[src/rtl/vga_frame_reader_if.sv]
// Frame-buffer read port and VGA pin bundle for vga_frame_reader.
// master = display stage (drives reads and pins), slave = memory / monitor side.
interface vga_frame_reader_if;
   logic        rd_en;
   logic [18:0] rd_addr;
   logic [11:0] rd_data;
   logic [3:0]  vga_r;
   logic [3:0]  vga_g;
   logic [3:0]  vga_b;
   logic        vga_hs;
   logic        vga_vs;
   logic        vga_de;
   logic        frame_start;

   modport master (
      output rd_en, rd_addr, vga_r, vga_g, vga_b, vga_hs, vga_vs, vga_de, frame_start,
      input  rd_data
   );

   modport slave (
      input  rd_en, rd_addr, vga_r, vga_g, vga_b, vga_hs, vga_vs, vga_de, frame_start,
      output rd_data
   );
endinterface

[src/rtl/vga_frame_reader.sv]
// 640x480@60 VGA timing generator reading an RGB444 frame buffer, gated by cfg_done per frame.
// Optional macro VGA_TEST_PATTERN_EN adds pattern_sel and an 8-bar colour test pattern.
module vga_frame_reader #(
   parameter int H_ACTIVE = 640,
   parameter int H_FP     = 16,
   parameter int H_SYNC   = 96,
   parameter int H_BP     = 48,
   parameter int V_ACTIVE = 480,
   parameter int V_FP     = 10,
   parameter int V_SYNC   = 2,
   parameter int V_BP     = 33,
   parameter bit SYNC_POL = 1'b0,
   parameter int RD_LAT   = 1
) (
   input  logic               clk,
   input  logic               rst_n,
   input  logic               cfg_done,
`ifdef VGA_TEST_PATTERN_EN
   input  logic               pattern_sel,
`endif
   vga_frame_reader_if.master bus
);

   localparam int         H_TOTAL  = H_ACTIVE + H_FP + H_SYNC + H_BP;
   localparam int         V_TOTAL  = V_ACTIVE + V_FP + V_SYNC + V_BP;
   localparam logic [9:0] H_ACT    = 10'(H_ACTIVE);
   localparam logic [9:0] H_SYNC_B = 10'(H_ACTIVE + H_FP);
   localparam logic [9:0] H_SYNC_E = 10'(H_ACTIVE + H_FP + H_SYNC);
   localparam logic [9:0] H_LAST   = 10'(H_TOTAL - 1);
   localparam logic [9:0] V_ACT    = 10'(V_ACTIVE);
   localparam logic [9:0] V_SYNC_B = 10'(V_ACTIVE + V_FP);
   localparam logic [9:0] V_SYNC_E = 10'(V_ACTIVE + V_FP + V_SYNC);
   localparam logic [9:0] V_LAST   = 10'(V_TOTAL - 1);
   localparam int         PIPE     = RD_LAT + 1;
   localparam logic       SYNC_IDLE = ~SYNC_POL;

   // Flag word bits: [0]=hs [1]=vs [2]=de [3]=frame start; pattern build adds [4]=pattern, [7:5]=bar.
`ifdef VGA_TEST_PATTERN_EN
   localparam int FW = 8;

   function automatic logic [2:0] bar_of(input logic [9:0] h);
      logic [2:0] b;
      if      (h < 10'd80)  b = 3'd0;
      else if (h < 10'd160) b = 3'd1;
      else if (h < 10'd240) b = 3'd2;
      else if (h < 10'd320) b = 3'd3;
      else if (h < 10'd400) b = 3'd4;
      else if (h < 10'd480) b = 3'd5;
      else if (h < 10'd560) b = 3'd6;
      else                  b = 3'd7;
      return b;
   endfunction

   function automatic logic [11:0] bar_colour(input logic [2:0] b);
      logic [11:0] c;
      case (b)
         3'd0:    c = 12'hFFF;
         3'd1:    c = 12'hFF0;
         3'd2:    c = 12'h0FF;
         3'd3:    c = 12'h0F0;
         3'd4:    c = 12'hF0F;
         3'd5:    c = 12'hF00;
         3'd6:    c = 12'h00F;
         default: c = 12'h000;
      endcase
      return c;
   endfunction
`else
   localparam int FW = 4;
`endif

   logic [9:0]    h_cnt_q, h_cnt_d;
   logic [9:0]    v_cnt_q, v_cnt_d;
   logic          active0_s, hs0_s, vs0_s, first0_s;
   logic [FW-1:0] flags0_s;
   logic [18:0]   issue_addr_s;
   logic [18:0]   addr_ptr_q, addr_ptr_d;
   logic [18:0]   rd_addr_q, rd_addr_d;
   logic          rd_en_q, rd_en_d;
   logic          show_q, show_d;
   logic [FW-1:0] pipe_q [PIPE];
   logic [FW-1:0] pipe_d [PIPE];
   logic [FW-1:0] pipe_out_s;
   logic [11:0]   rgb_q, rgb_d;
   logic          hs_q, hs_d;
   logic          vs_q, vs_d;
   logic          de_q, de_d;
   logic          fs_q, fs_d;

   // Scan counters: h wraps at end of line, v advances on each h wrap.
   always_comb begin
      h_cnt_d = h_cnt_q;
      v_cnt_d = v_cnt_q;
      if (h_cnt_q == H_LAST) begin
         h_cnt_d = 10'd0;
         if (v_cnt_q == V_LAST) begin
            v_cnt_d = 10'd0;
         end else begin
            v_cnt_d = v_cnt_q + 10'd1;
         end
      end else begin
         h_cnt_d = h_cnt_q + 10'd1;
      end
   end

   // Stage-0 decode of the scan position into raw timing flags.
   always_comb begin
      active0_s = (h_cnt_q < H_ACT) && (v_cnt_q < V_ACT);
      hs0_s     = (h_cnt_q >= H_SYNC_B) && (h_cnt_q < H_SYNC_E);
      vs0_s     = (v_cnt_q >= V_SYNC_B) && (v_cnt_q < V_SYNC_E);
      first0_s  = (h_cnt_q == 10'd0) && (v_cnt_q == 10'd0);
`ifdef VGA_TEST_PATTERN_EN
      flags0_s  = {bar_of(h_cnt_q), pattern_sel, first0_s, active0_s, vs0_s, hs0_s};
`else
      flags0_s  = {first0_s, active0_s, vs0_s, hs0_s};
`endif
   end

   // Read address: a running pointer restarted at (0,0); rd_addr keeps the last issued value in blanking.
   always_comb begin
      issue_addr_s = first0_s ? 19'd0 : addr_ptr_q;
      if (active0_s) begin
         addr_ptr_d = issue_addr_s + 19'd1;
         rd_addr_d  = issue_addr_s;
      end else begin
         addr_ptr_d = addr_ptr_q;
         rd_addr_d  = rd_addr_q;
      end
`ifdef VGA_TEST_PATTERN_EN
      rd_en_d = active0_s && !pattern_sel;
`else
      rd_en_d = active0_s;
`endif
      if (first0_s) begin
         show_d = cfg_done;
      end else begin
         show_d = show_q;
      end
   end

   // Flag delay line matching the address register plus the memory read latency.
   always_comb begin
      pipe_d[0] = flags0_s;
      for (int i = 1; i < PIPE; i++) begin
         pipe_d[i] = pipe_q[i-1];
      end
      pipe_out_s = pipe_q[PIPE-1];
   end

   // Pin values: sync polarity applied here, colour gated by de and the per-frame show flag.
   always_comb begin
      hs_d = pipe_out_s[0] ? SYNC_POL : SYNC_IDLE;
      vs_d = pipe_out_s[1] ? SYNC_POL : SYNC_IDLE;
      de_d = pipe_out_s[2];
      fs_d = pipe_out_s[3];
`ifdef VGA_TEST_PATTERN_EN
      if (pipe_out_s[4]) begin
         if (pipe_out_s[2]) begin
            rgb_d = bar_colour(pipe_out_s[7:5]);
         end else begin
            rgb_d = 12'h000;
         end
      end else if (pipe_out_s[2] && show_q) begin
         rgb_d = bus.rd_data;
      end else begin
         rgb_d = 12'h000;
      end
`else
      if (pipe_out_s[2] && show_q) begin
         rgb_d = bus.rd_data;
      end else begin
         rgb_d = 12'h000;
      end
`endif
   end

   // State registers; reset clears the scan immediately and parks the syncs inactive.
   always_ff @(posedge clk or negedge rst_n) begin
      if (!rst_n) begin
         h_cnt_q    <= 10'd0;
         v_cnt_q    <= 10'd0;
         addr_ptr_q <= 19'd0;
         rd_addr_q  <= 19'd0;
         rd_en_q    <= 1'b0;
         show_q     <= 1'b0;
         for (int i = 0; i < PIPE; i++) begin
            pipe_q[i] <= {FW{1'b0}};
         end
         rgb_q      <= 12'h000;
         hs_q       <= SYNC_IDLE;
         vs_q       <= SYNC_IDLE;
         de_q       <= 1'b0;
         fs_q       <= 1'b0;
      end else begin
         h_cnt_q    <= h_cnt_d;
         v_cnt_q    <= v_cnt_d;
         addr_ptr_q <= addr_ptr_d;
         rd_addr_q  <= rd_addr_d;
         rd_en_q    <= rd_en_d;
         show_q     <= show_d;
         for (int i = 0; i < PIPE; i++) begin
            pipe_q[i] <= pipe_d[i];
         end
         rgb_q      <= rgb_d;
         hs_q       <= hs_d;
         vs_q       <= vs_d;
         de_q       <= de_d;
         fs_q       <= fs_d;
      end
   end

   assign bus.rd_en       = rd_en_q;
   assign bus.rd_addr     = rd_addr_q;
   assign bus.vga_r       = rgb_q[11:8];
   assign bus.vga_g       = rgb_q[7:4];
   assign bus.vga_b       = rgb_q[3:0];
   assign bus.vga_hs      = hs_q;
   assign bus.vga_vs      = vs_q;
   assign bus.vga_de      = de_q;
   assign bus.frame_start = fs_q;

endmodule

[src/flat_wrapper.sv]
// flat-port wrapper written by rule: the top's interface ports become plain ports
module vga_frame_reader_flat 
#(
   parameter int H_ACTIVE = 640,
   parameter int H_FP     = 16,
   parameter int H_SYNC   = 96,
   parameter int H_BP     = 48,
   parameter int V_ACTIVE = 480,
   parameter int V_FP     = 10,
   parameter int V_SYNC   = 2,
   parameter int V_BP     = 33,
   parameter bit SYNC_POL = 1'b0,
   parameter int RD_LAT   = 1
)
  (clk, rst_n, cfg_done, bus_rd_en, bus_rd_addr, bus_vga_r, bus_vga_g, bus_vga_b, bus_vga_hs, bus_vga_vs, bus_vga_de, bus_frame_start, bus_rd_data);
  vga_frame_reader_if bus_i ();
  input  logic clk;
  input  logic rst_n;
  input  logic cfg_done;
  output wire logic [$bits(bus_i.rd_en)-1:0] bus_rd_en;
  output wire logic [$bits(bus_i.rd_addr)-1:0] bus_rd_addr;
  output wire logic [$bits(bus_i.vga_r)-1:0] bus_vga_r;
  output wire logic [$bits(bus_i.vga_g)-1:0] bus_vga_g;
  output wire logic [$bits(bus_i.vga_b)-1:0] bus_vga_b;
  output wire logic [$bits(bus_i.vga_hs)-1:0] bus_vga_hs;
  output wire logic [$bits(bus_i.vga_vs)-1:0] bus_vga_vs;
  output wire logic [$bits(bus_i.vga_de)-1:0] bus_vga_de;
  output wire logic [$bits(bus_i.frame_start)-1:0] bus_frame_start;
  input wire logic [$bits(bus_i.rd_data)-1:0] bus_rd_data;
  assign bus_rd_en = bus_i.rd_en;
  assign bus_rd_addr = bus_i.rd_addr;
  assign bus_vga_r = bus_i.vga_r;
  assign bus_vga_g = bus_i.vga_g;
  assign bus_vga_b = bus_i.vga_b;
  assign bus_vga_hs = bus_i.vga_hs;
  assign bus_vga_vs = bus_i.vga_vs;
  assign bus_vga_de = bus_i.vga_de;
  assign bus_frame_start = bus_i.frame_start;
  assign bus_i.rd_data = bus_rd_data;
  vga_frame_reader #(.H_ACTIVE(H_ACTIVE), .H_FP(H_FP), .H_SYNC(H_SYNC), .H_BP(H_BP), .V_ACTIVE(V_ACTIVE), .V_FP(V_FP), .V_SYNC(V_SYNC), .V_BP(V_BP), .SYNC_POL(SYNC_POL), .RD_LAT(RD_LAT)) u_core (.clk(clk), .rst_n(rst_n), .cfg_done(cfg_done), .bus(bus_i));
endmodule
[config.mk]
export PLATFORM = ihp-sg13g2
export DESIGN_NAME = vga_frame_reader_flat
export DESIGN_NICKNAME = d
export VERILOG_FILES = /design/src/rtl/vga_frame_reader_if.sv /design/src/rtl/vga_frame_reader.sv /design/src/flat_wrapper.sv
export SDC_FILE = /design/constraint.sdc
export NUM_CORES = 1
export LEC_CHECK = 0
export BUFFER_PORTS_ARGS = -buffer_cell sg13g2_buf_4
export CELL_PAD_IN_SITES_DETAIL_PLACEMENT = 1
export CELL_PAD_IN_SITES_GLOBAL_PLACEMENT = 1
export CORE_MARGIN = 20
export CORE_UTILIZATION = 41
export CTS_CLUSTER_SIZE = 5
export DETAILED_ROUTE_END_ITERATION = 10
export PLACE_DENSITY_LB_ADDON = 0.1
export RECOVER_POWER = 100
export SLEW_MARGIN = 20
export SYNTH_ARGS = -nofsm -noshare
export SYNTH_HDL_FRONTEND = slang
export SYNTH_SLANG_ARGS = --single-unit
[constraint.sdc]
create_clock -name clk -period 1.51 [get_ports clk]
set_input_delay 0.2265 -clock clk [delete_from_list [all_inputs] [get_ports clk]]
set_output_delay 0.2265 -clock clk [all_outputs]
set_load 0.02 [all_outputs]
* Word-level counts from Yosys, hierarchy flattened *
Cells that the tools add are included.

cells by class
  add/subtract/negate cells = 3
  $mul = 0
  divide/modulo/power cells = 0
  magnitude comparators = 6
  equal/unequal tests = 2
  shifts and indexed selects = 0
  multiplexer cells = 6
  bitwise gates (word level) = 0
  reduce and logical (&&, ||, !) cells = 7

operators with widths
  kind                   count
  $add 10x1->10 const B  2
  $eq 10x10->1 const B   2
  $logic_not 10->1       2
  $lt 10x10->1 const B   2
  $lt 10x9->1 const B    2
  $mux 10                2
  $add 19x1->19 const B  1
  $mux 19                1
  $mux 12                1
  $ge 10x10->1 const B   1
  $ge 10x9->1 const B    1
  $logic_and 1x1->1      5
  $mux 1                 2

word-level totals
  bits in registers = 84
  latch bits = 0
  RAM bits = 0
  ROM bits = 0
  logic and storage cells = 37
  memories = 0

* Longest topological paths before layout *
  word-level depth = 4
  mapped depth = 8
  depth with buffers taken out = 6

* Least setup slack after synthesis *
Ideal clock, no wire load.

  path type = register to register
  from = register u_core.addr_ptr_q[1]
  to = register u_core.addr_ptr_q[18]
  setup time = 120 ps
  arrival = 1,082 ps
  required time = 1,390 ps
  slack = 308 ps
  cell stages (with the launch flop) = 6
  period minus slack after synthesis = 1,202 ps
  path through = dfrbpq_1 -> nand4_1 -> nor4_2 -> nand4_1 -> xor2_1 -> nor2_2

on the way
  longest elaborated chain between the ends = 2

ends and longest elaborated chain
  element                   RTL line                 source
  start: declaration        vga_frame_reader.sv:77   logic [18:0] addr_ptr_q, addr_ptr_d;
  start signal: assignment  vga_frame_reader.sv:197  addr_ptr_q <= addr_ptr_d;
  $mux 19                   vga_frame_reader.sv:121  issue_addr_s = first0_s ? 19'd0 : addr_ptr_q;
  $add 19x1->19             vga_frame_reader.sv:123  addr_ptr_d = issue_addr_s + 19'd1;

Every way passes these cells.
A chain may end at the register's enable or synchronous reset.

* Worst setup path in the final report *
  from = register u_core.h_cnt_q[8]
  to = register u_core.rd_addr_q[13], in the netlist u_core.bus.rd_addr[13]

on the way
  longest elaborated chain between the ends = 3
  elaborated cells between the ends (all ways) = 5
  classes of those cells = order compare (1); mux (1); reduce/logical (3)

ends and longest elaborated chain
  element                                                               RTL line                 source
  start: declaration                                                    vga_frame_reader.sv:72   logic [9:0] h_cnt_q, h_cnt_d;
  start signal: assignment                                              vga_frame_reader.sv:195  h_cnt_q <= h_cnt_d;
  parallel branches: the longest is 3 deep, another holds $lt 10x10->1  n/a
  end signal: assignment                                                vga_frame_reader.sv:198  rd_addr_q <= rd_addr_d;
  end: declaration                                                      vga_frame_reader.sv:78   logic [18:0] rd_addr_q, rd_addr_d;

Several ways; the timed one is not identified.

==> metrics <==
outcome finished, violations left; failing checks max-fanout violations; worst slew pin tran 0.372 ns; Die Y 165 microns; final worst path period share 0.898; die area 27300 sq um; dominant synthesized flop cell dfrbpq_1; Final HPWL DP 8.81 mm; Worst EP required 1.73 ns; Post-Synthesis Net Count 347; max cap viols 0; Syn Area/Cell 19.4 sq um; DRC 0; initial antenna violation count 0; crit-path max cell delay 0.26 ns; clock sink count 83; clk_skew 0.0111 ns; global route overflow 0; RSZ-0062 raised after global routing false; synth warn 1; cell breakdown of the critical path nor4_1 > nand4_1 > nor2_2 > buf_2 > buf_1 > o21ai_1; Leakage 0.457 uW; critical path endpoint category flop; #FFs+latches synth 83; share of layout cells above drive strength 1 0.0852; Mapped Cells 332; critical path class flop to flop; Core Area 15100 sq um; Worst Path Max Fanout 8; setup bufs post-CTS 0; initial drt markers 92; Worst Path Arrival 1.57 ns; CTS clk-pin slew, worst paths 0.04 ns; # IOs 51; Initial Util 0.427; antenna cells 0; Min-Delay Path Class primary input to flop; Die W between 150 and 200 microns; relative slew slack 0.852; drt first pass iters 4; Seq/Total Area, Yosys 0.631; vias in the first global route 2923; Worst IR Drop VDD 8.55 mV; Area Growth Syn to Fin 21.1%; placer congestion estimate roughly 0.46; fin. max-slew vios 0; Worst path slowest cell nand4_1; CTS tree built; Well Taps 0; H-tree depth 4; first-pass GRT wire length 19.0 mm; Netlist cell types 29; Pwr Density 571 nW/um^2; crit start category flop; Vias/cell 5.91; cts bufs inserted 17; total track usage 0.0619; Layout Nets 462; Final setup viols 0; Final ANT Viol Nets 0; final core occ 0.517; Synth Cell Area 6440 sq um; FP Rows 32; delay-heaviest family, CP simple AND/OR/NAND/NOR gates; Tmin final 1.36 ns; pins over their fanout limit 1; via count 2705; Hold Violations, Final 0; Port Buffer Count 50; WL per Instance 25.8 microns; CP Buf/Inv Count 2; fmax 737 MHz; CTS Root Buffer Type buf_4; Detailed Route WL 11.8 mm; clock buffer depth 2; largest net degree at the start of global routing 17; Clock Latency Late Sink around 0.34 ns; Final TNS setup 0 ns
-- cell families (layout without fill, tap and decap cells) --
| group | count (synthesis) | after routing | synth area share |
|---|---|---|---|
| buf+inv | 28 | 154 | 0.0318 |
| simple gates | 148 | 148 | 0.206 |
| xor+xnor | 22 | 22 | 0.0496 |
| flops | 83 | 83 | 0.631 |
| compound gates | 49 | 49 | 0.0755 |
| mux | 2 | 2 | 0.00563 |
-- synth_stat cells, types with 2 or more instances --
| master | instances | area share |
|---|---|---|
| a21oi_1 | 4 | 0.0056 |
| nand2_1 | 49 | 0.055 |
| nand3b_1 | 2 | 0.0039 |
| dfrbpq_1 | 83 | 0.63 |
| mux2_1 | 2 | 0.0056 |
| nand3_1 | 17 | 0.024 |
| and4_1 | 4 | 0.0090 |
| nor4_2 | 2 | 0.0068 |
| and3_1 | 2 | 0.0039 |
| nand4_1 | 9 | 0.015 |
| nor3_1 | 15 | 0.021 |
| xor2_1 | 13 | 0.029 |
| buf_1 | 6 | 0.0068 |
| inv_1 | 12 | 0.010 |
| nor2_1 | 17 | 0.019 |
| nor4_1 | 9 | 0.015 |
| and2_1 | 16 | 0.023 |
| xnor2_1 | 9 | 0.020 |
| o21ai_1 | 33 | 0.046 |
| buf_2 | 9 | 0.013 |
| a21o_1 | 11 | 0.022 |
-- worst paths after layout --
kind / start / end / slack (ns) / depth (start not counted)
hold / removal: bus_rd_data[9] / u_core.rgb_q[9]$_DFF_PN0_ / 0.05 / 2
setup reg to reg: u_core.h_cnt_q[8]$_DFF_PN0_ / u_core.bus.rd_addr[13]$_DFFE_PN0P_ / 0.15 / 6
min in group asynchronous: rst_n / u_core.addr_ptr_q[2]$_DFFE_PN0P_ / 0.37 / 2
hold reg to reg: u_core.pipe_out_s[3]$_DFF_PN0_ / u_core.bus.frame_start$_DFF_PN0_ / 0.19 / 0
setup / recovery: u_core.h_cnt_q[8]$_DFF_PN0_ / u_core.bus.rd_addr[13]$_DFFE_PN0P_ / 0.15 / 6
max in group asynchronous: rst_n / u_core.v_cnt_q[6]$_DFFE_PN0P_ / 0.81 / 3
-- registers in the layout, indices dropped and copies added, names as in the netlist --
name	cells
u_core.pipe_out_s	4
u_core.rgb_q	12
u_core.bus.vga_vs	1
u_core.bus.frame_start	1
u_core.v_cnt_q	10
u_core.bus.vga_de	1
u_core.bus.rd_addr	19
u_core.bus.vga_hs	1
u_core.show_q	1
u_core.h_cnt_q	10
u_core.addr_ptr_q	19
u_core.pipe_d	4
-- through the flow --
stage          cell area, sq um  setup slack (ns)  power (uW)  instances  hold WS, ns
2_1_floorplan              6440             0.308        3000        332        0.184
3_3_place_gp               7450             0.159        3080        417        0.185
3_5_place_dp               7450            0.0943        3080        417        0.185
4_1_cts                    7910            0.0752        4490        447       0.0172
5_1_grt                    7800            0.0150        4590        458      0.00724
6_report                   7800             0.153        4460        458       0.0453
-- cells in the final DEF (no fill, tap or decap) --
cell / count
dfrbpq_1: 83
buf_1: 82
nand2_1: 49
o21ai_1: 33
inv_1: 25
nor2_1: 17
nand3_1: 17
buf_8: 17
and2_1: 16
nor3_1: 15
buf_4: 15
xor2_1: 13
a21o_1: 11
dlygate4sd3_1: 11
nor4_1: 9
nand4_1: 9
xnor2_1: 9
and4_1: 4
a21oi_1: 4
buf_2: 4
nor4_2: 2
nand3b_1: 2
and3_1: 2
mux2_1: 2
or4_1: 1
or2_1: 1
or3_1: 1
nor2_2: 1
a22oi_1: 1
nor2b_1: 1
nand2b_1: 1
-- power breakdown --
part,internal (uW),total [uW],switching [uW]
clock network,824,1400,580
logic,48.6,104,55.3
registers,2950,2950,2.65
-- per-layer routing --
| metal | vias to the layer above | wire length (microns) | GRT usage |
|---|---|---|---|
| Metal1 | 1446 | - | - |
| Metal2 | 1239 | 6250 | 0.153 |
| Metal3 | 20 | 5530 | 0.101 |
| Metal5 | - | 0 | 0 |
| Metal4 | 0 | 35 | 0 |
-- area by class of cell --
class | count | area (sq um)
inverter | 12 | 65.3
clock buffer | 17 | 392
clock inverter | 13 | 70.8
sequential | 83 | 4070
timing repair buffer | 112 | 1040
fill | 986 | 7290
multi-input combinational | 221 | 2170
-- timing repair --
| item | CTS | global route |
|---|---|---|
| endpoints found under the setup margin | 0 | 17 |
| gates resized for setup | 0 | 3 |
| endpoints found under the hold margin | 0 | 11 |
| hold buffers | 0 | 11 |
No activity file was read; power rests on OpenSTA's default activity.
